===== src/rtl/branch_predictor.sv =====
// branch_predictor: direct-mapped BTB with 2-bit direction counters, mispredict detection and saturating stats
module branch_predictor #(
  parameter int XLEN    = 32,
  parameter int ENTRIES = 16,
  parameter int CNT_W   = 16
) (
  input  logic             clk,
  input  logic             rst,
  input  logic             clear,
  input  logic [XLEN-1:0]  if_pc,
  output logic             pred_taken,
  output logic [XLEN-1:0]  pred_target,
  input  logic             upd_valid,
  input  logic             upd_is_jump,
  input  logic [XLEN-1:0]  upd_pc,
  input  logic             upd_taken,
  input  logic [XLEN-1:0]  upd_target,
  input  logic             upd_pred_taken,
  input  logic [XLEN-1:0]  upd_pred_target,
  output logic             mispredict,
  output logic [XLEN-1:0]  redirect_pc,
  output logic [CNT_W-1:0] stat_branches,
  output logic [CNT_W-1:0] stat_mispredicts
);
  localparam int IDX_W = $clog2(ENTRIES);
  localparam int TAG_W = XLEN - IDX_W - 2;

  logic             valid_q [ENTRIES];
  logic             jump_q  [ENTRIES];
  logic [1:0]       ctr_q   [ENTRIES];
  logic [TAG_W-1:0] tag_q   [ENTRIES];
  logic [XLEN-1:0]  tgt_q   [ENTRIES];

  logic [IDX_W-1:0] if_idx, up_idx;
  logic [TAG_W-1:0] if_tag, up_tag;
  logic             if_hit, up_hit;

  assign if_idx = if_pc[IDX_W+1:2];
  assign if_tag = if_pc[XLEN-1:IDX_W+2];
  assign up_idx = upd_pc[IDX_W+1:2];
  assign up_tag = upd_pc[XLEN-1:IDX_W+2];
  assign if_hit = valid_q[if_idx] && tag_q[if_idx] == if_tag;
  assign up_hit = valid_q[up_idx] && tag_q[up_idx] == up_tag;

  // Lookup reads registered state only, so a same-cycle update is seen next cycle.
  assign pred_taken  = !rst && if_hit && (jump_q[if_idx] || ctr_q[if_idx][1]);
  assign pred_target = pred_taken ? tgt_q[if_idx] : if_pc + XLEN'(4);
  assign mispredict  = upd_valid && (upd_taken != upd_pred_taken || (upd_taken && upd_pred_target != upd_target));
  assign redirect_pc = upd_taken ? upd_target : upd_pc + XLEN'(4);

  always_ff @(posedge clk) begin
    if (rst) begin
      for (int i = 0; i < ENTRIES; i++) begin
        valid_q[i] <= 1'b0;
        jump_q[i]  <= 1'b0;
        ctr_q[i]   <= 2'd0;
        tag_q[i]   <= '0;
        tgt_q[i]   <= '0;
      end
      stat_branches    <= '0;
      stat_mispredicts <= '0;
    end else begin
      if (upd_valid && !clear) begin
        if (up_hit) begin
          if (upd_is_jump) begin
            tgt_q[up_idx] <= upd_target;
            ctr_q[up_idx] <= 2'd3;
          end else if (upd_taken) begin
            tgt_q[up_idx] <= upd_target;
            ctr_q[up_idx] <= ctr_q[up_idx] == 2'd3 ? 2'd3 : ctr_q[up_idx] + 2'd1;
          end else begin
            ctr_q[up_idx] <= ctr_q[up_idx] == 2'd0 ? 2'd0 : ctr_q[up_idx] - 2'd1;
          end
        end else if (upd_taken) begin
          valid_q[up_idx] <= 1'b1;
          tag_q[up_idx]   <= up_tag;
          tgt_q[up_idx]   <= upd_target;
          jump_q[up_idx]  <= upd_is_jump;
          ctr_q[up_idx]   <= upd_is_jump ? 2'd3 : 2'd2;
        end
      end
      if (clear)
        for (int i = 0; i < ENTRIES; i++) valid_q[i] <= 1'b0;
      if (upd_valid && stat_branches != '1)
        stat_branches <= stat_branches + CNT_W'(1);
      if (mispredict && stat_mispredicts != '1)
        stat_mispredicts <= stat_mispredicts + CNT_W'(1);
    end
  end
endmodule

===== config.mk =====
export PLATFORM = ihp-sg13g2
export DESIGN_NAME = branch_predictor
export DESIGN_NICKNAME = d
export VERILOG_FILES = /design/src/rtl/branch_predictor.sv
export SDC_FILE = /design/constraint.sdc
export NUM_CORES = 2
export LEC_CHECK = 0
export BUFFER_PORTS_ARGS = -buffer_cell sg13g2_buf_2
export CORE_ASPECT_RATIO = 0.7
export CORE_MARGIN = 25
export CORE_UTILIZATION = 40
export CTS_BUF_LIST = sg13g2_buf_8
export CTS_CLUSTER_SIZE = 7
export DETAILED_ROUTE_END_ITERATION = 7
export PLACE_DENSITY = 0.56
export RECOVER_POWER = 25
export SLEW_MARGIN = 20
export SYNTH_ARGS = -nofsm -noshare
export SYNTH_HDL_FRONTEND = slang
export SYNTH_SLANG_ARGS = --single-unit

===== constraint.sdc =====
create_clock -name clk -period 1.8 [get_ports clk]
set_input_delay 0 -clock clk [delete_from_list [all_inputs] [get_ports clk]]
set_output_delay 0 -clock clk [all_outputs]
set_load 0.01 [all_outputs]

-- Yosys cells after proc, flatten, opt, wreduce, memory -nomap -nowiden
Memories as Yosys holds them, arrays and structs flattened.
Cells that the tools add are included.
- register bits after elaboration: 32
- bits in writable memories: 992
- input bits: 135
- output and inout bits: 98
- word-level logic and storage cells: 127
- memories kept: 5
- memories (name ; depth ; bits a word ; rd ports ; clocked after Yosys merged registers in ; wr ports ; RTL line ; source):
    tgt_q ; 16 ; 32 ; 1 ; 0 ; 16 ; 32 ; logic [XLEN-1:0] tgt_q [ENTRIES];
    tag_q ; 16 ; 26 ; 2 ; 0 ; 16 ; 31 ; logic [TAG_W-1:0] tag_q [ENTRIES];
    ctr_q ; 16 ; 2 ; 2 ; 0 ; 16 ; 30 ; logic [1:0] ctr_q [ENTRIES];
    jump_q ; 16 ; 1 ; 1 ; 0 ; 16 ; 29 ; logic jump_q [ENTRIES];
    valid_q ; 16 ; 1 ; 2 ; 0 ; 16 ; 28 ; logic valid_q [ENTRIES];
- add/subtract/negate cells: 6
- equal/unequal tests: 7
- muxes and demuxes: 67
- bitwise operators: 21
- reductions and logical operators: 19
- operators by type and width (kind ; number):
    32-bit 2-to-1 mux ; 5
    32-bit by 3-bit adder with 32-bit output, second input constant ; 2
    26-bit equality test ; 2
    1-bit 2-to-1 mux ; 50
    16-bit by 1-bit adder with 16-bit output, second input constant ; 2
    16-bit != test, second input constant ; 2
    32-bit != test ; 1
    32-bit OR reduction ; 1
    26-bit 2-to-1 mux ; 1
    26-bit OR reduction ; 1
    1-bit OR ; 21
    4-bit 2-to-1 mux ; 5
    2-bit 2-to-1 mux ; 6
    1-bit logical AND ; 9
    2-bit by 1-bit adder with 2-bit output, second input constant ; 1
    2-bit equality test, second input constant ; 1
    1-bit zero test ; 2
    2-bit zero test ; 1
    1-bit logical OR ; 2
    1-bit OR reduction ; 2
    2-bit OR reduction ; 1
    2-bit by 1-bit subtractor with 2-bit output, second input constant ; 1
    1-bit != test ; 1

-- Depth between registers and ports, before layout
An unclocked memory read counts as a cell.
- depth after elaboration: 12
- gate-level depth with buffers: 17
- depth with buffers taken out: 9

-- Worst setup path after synthesis
No wires, ideal clock.
- path type: input to register
- start: input port upd_pc[3]
- end: memory tgt_q[13][10]
- library setup time: 0.122 ns
- arrival time: 1.788 ns
- data required time: 1.678 ns
- setup slack: -0.110 ns
- stages: 15
- buffers on the path: 7
- path through: buf_16 > buf_8 > buf_4 > mux4_1 > mux4_1 > xor2_1 > nor2_1 > and4_1 > buf_2 > buf_8 > nand4_1 > o21ai_1 > buf_4 > buf_8 > mux2_1
- RTL lines (item ; RTL line ; source):
    start, declared ; 15 ; input logic [XLEN-1:0] upd_pc,
    end, declared ; 32 ;

==> results.ini <==
[status]
outcome = finished, violations left
violations = fanout limit, setup timing

[routing]
routed-wl-metal3_um = 151000
drcViolationCount = 0
dr_wl_metal4_um = 6370
wl_um = 293000
vias = 44069
drtPass1Iterations = 4
wire_per_inst_um = 39.0
via_per_inst = 5.87
ant_nets = 0
drt_iter0_markers = 2183
drt-metal2-wl_um = 135000

[sta]
period_share = 1.44
hold_viol = 0
max_freq_ghz = 0.386
setup_viol = 1038
rsz0062_at_grt = yes
worst_pin_slew_ns = 0.544
min_period_ns = 2.59
fin_ws_ns = -0.789
finClkSkew_ns = 0.0284
maxSlewViolCount = 0
slew-limit-headroom = 0.783
hold_ws_ns = 0.0570
drv_fanout = 1

[floorplanning]
core_area_um2 = 271000
die_x_um = 675
die_y_um = 488
rows = 115
initial_utilization = 0.403
pin_count = 233
nWellTaps = 0
die_area_um2 = 329000

[hold_path]
holdCritPathClass = in2reg
whs_path_depth = 3

[critical_path]
reg2reg_depth = 14
startpoint = tag_q[2][3]$_SDFFCE_PN0P_
end_kind = flop
r2r-start = tag_q[2][3]$_SDFFCE_PN0P_
path_cells = mux4_1, mux2_1, xnor2_1, a221oi_1, nor4_2, and4_1, nand4_1, buf_4, buf_8, o21ai_1, buf_4, buf_16, buf_1, mux2_1
worstPathRequired_ns = 2.19
worstSetupPathType = reg2reg
crit_fanout = 8
cpPeakStageDelay_ns = 0.25
worstReg2RegEnd = tgt_q[8][18]$_SDFFCE_PN0P_
critPathArrivalTime_ns = 2.97
crit_slowest_cell = nand4_1
rrSetupSlack_ns = -0.79
start_kind = flop
crit_path_end = tgt_q[8][18]$_SDFFCE_PN0P_

[layout]
area_growth_pct = 28.2
final_area_um2 = 140000
final_cell_mix = 1137 x buf_1, 1058 x mux2_1, 1024 x tiehi
nFillCells = 14671
nets = 7627
drive_gt1_frac = 0.130
final_common_cell = buf_1

[placement]
port_buffers = 232
place.gp.congestion = 0.546
place_hpwl_um = 231000
placed_cell_area_um2 = 130000

[logic_synthesis]
syn_avg_cell_area_um2 = 22.3
ys.flop_type = dfrbpq_1
ys_top_cells_by_area = dfrbpq_1 46%, mux2_1 18%, mux4_1 14%, nor2b_1 8.1%, buf_8 2.6%
synth_cells = 4914
ys_seq_area_frac = 0.459
syn_area_um2 = 109000
yosysTopAreaCellShare = 0.459
synth_warnings = 1
synth.distinct_cells = 34
yosys.area.top_type = dfrbpq_1
ys_ff_latch = 1024

[power]
power_density_nw_per_um2 = 357
p_leak_uw = 9.21
peakVddDrop_uv = 8520

[job]
drv_cap = 0

[global_routing]
grt_max_degree = 17
grt_pass1_vias = 47723
antenna_found_initial = 7
track_usage = 0.112
grt-ovfl-total = 0
grt_pass1_wl_um = 410000

[clocking]
cts_tree = done
cts_sinks = 1024
cts_buffers = 196
h-tree-depth = 5
cts_buffer_depth = 4
clockRootBuffer = buf_8
insertion_delay_ns = 0.51
clkTransAtPathRegs_ns = 0.03

==> cells in the mapped netlist (all sizes together), types with 42 or more instances <==
cell	count
nor2	92
nand3	47
dfrbpq	1024
mux2	1067
nor2b	973
buf	572
inv	42
nand2b	45
mux4	405
xor2	72
nand4	47
nor3	44
o21ai	89
nand2	145
xnor2	88
==> stage by stage <==
| step | TNS, ns | util | power, uW | setup WS [ns] | instances |
|---|---|---|---|---|---|
| 2_1_floorplan | -44.24 | - | 33700 | -0.0723 | 5937 |
| 3_3_place_gp | -898.71 | 0.478 | 35000 | -1.13 | 7123 |
| 3_5_place_dp | -1137.25 | 0.478 | 35000 | -1.41 | 7124 |
| 4_1_cts | -599.04 | 0.507 | 50000 | -0.872 | 7428 |
| 5_1_grt | -695.77 | 0.517 | 51300 | -0.981 | 7505 |
| 6_report | -600.15 | 0.517 | 50100 | -0.789 | 7507 |
==> sequential cells by signal, summed over array words and instances (netlist names) <==
register	flops
jump_q	16
ctr_q	32
tgt_q	512
tag_q	416
stat_branches	16
stat_mispredicts	16
valid_q	16
==> final cells by class <==
cell class              count  area (um2)  area share
multi-input cells        3275       52200       0.372
flip-flops and latches   1024       50200       0.358
repair buffers           1929       25300       0.180
tie cells                1024        7430      0.0530
clock buffers             209        4930      0.0351
inverters                  42         230     0.00164
clock inverters             2        16.3    0.000116
diodes                      2        10.9   0.0000776
==> critical path, delay by kind of cell, from the launching register on <==
kind                      cells  cell delay [ns]
buffers and inverters         5             0.65
and+or+nand+nor               3             0.60
muxes                         3             0.49
AOI/OAI and AO/OA             2             0.36
DFF                           1             0.20
xor gates and xnor gates      1             0.17
==> how the worst min path moves through the flow <==
| stage | start | to | slack, ns |
|---|---|---|---|
| finish | upd_target[25] | tgt_q[6][25]$_SDFFCE_PN0P_ | 0.06 |
| global route | upd_target[25] | tgt_q[5][25]$_SDFFCE_PN0P_ | 0.007 |
| CTS | upd_target[25] | tgt_q[5][25]$_SDFFCE_PN0P_ | 0.002 |
| detailed placement | if_pc[1] | pred_target[1] | 0.22 |
| global placement | if_pc[1] | pred_target[1] | 0.22 |
| floorplan | if_pc[0] | pred_target[0] | 0.1 |
==> kinds of logic after synthesis <==
group,after synthesis,synth area share
simple gates,1490,0.123
other cells,1,0.0000663
xor+xnor,160,0.0212
flops,1024,0.459
mux,1472,0.318
buf+inv,614,0.0652
compound gates,153,0.0142
==> per-layer routing <==
metal	vias up	part of all wire	GRT usage
Metal1	22724	-	-
Metal5	-	0.0012	0.000316
Metal3	647	0.51	0.213
Metal4	18	0.022	0.00399
Metal2	20680	0.46	0.233
==> power breakdown <==
part,switching [uW],internal [uW],total (uW)
clock,6670,8560,15200
combinational,2000,1950,3950
sequential,38.5,30900,30900
total,8710,41400,50100
==> repair_timing <==
| item | in CTS | in global routing |
|---|---|---|
| pin swaps | 42 | 34 |
| setup buffers | 37 | 88 |
| endpoints found under the hold margin | 400 | 0 |
| hold buffers | 58 | 0 |
| endpoints found under the setup margin | 1044 | 1046 |
| gates resized for setup | 152 | 153 |
No activity file was read; power rests on OpenSTA's default activity.
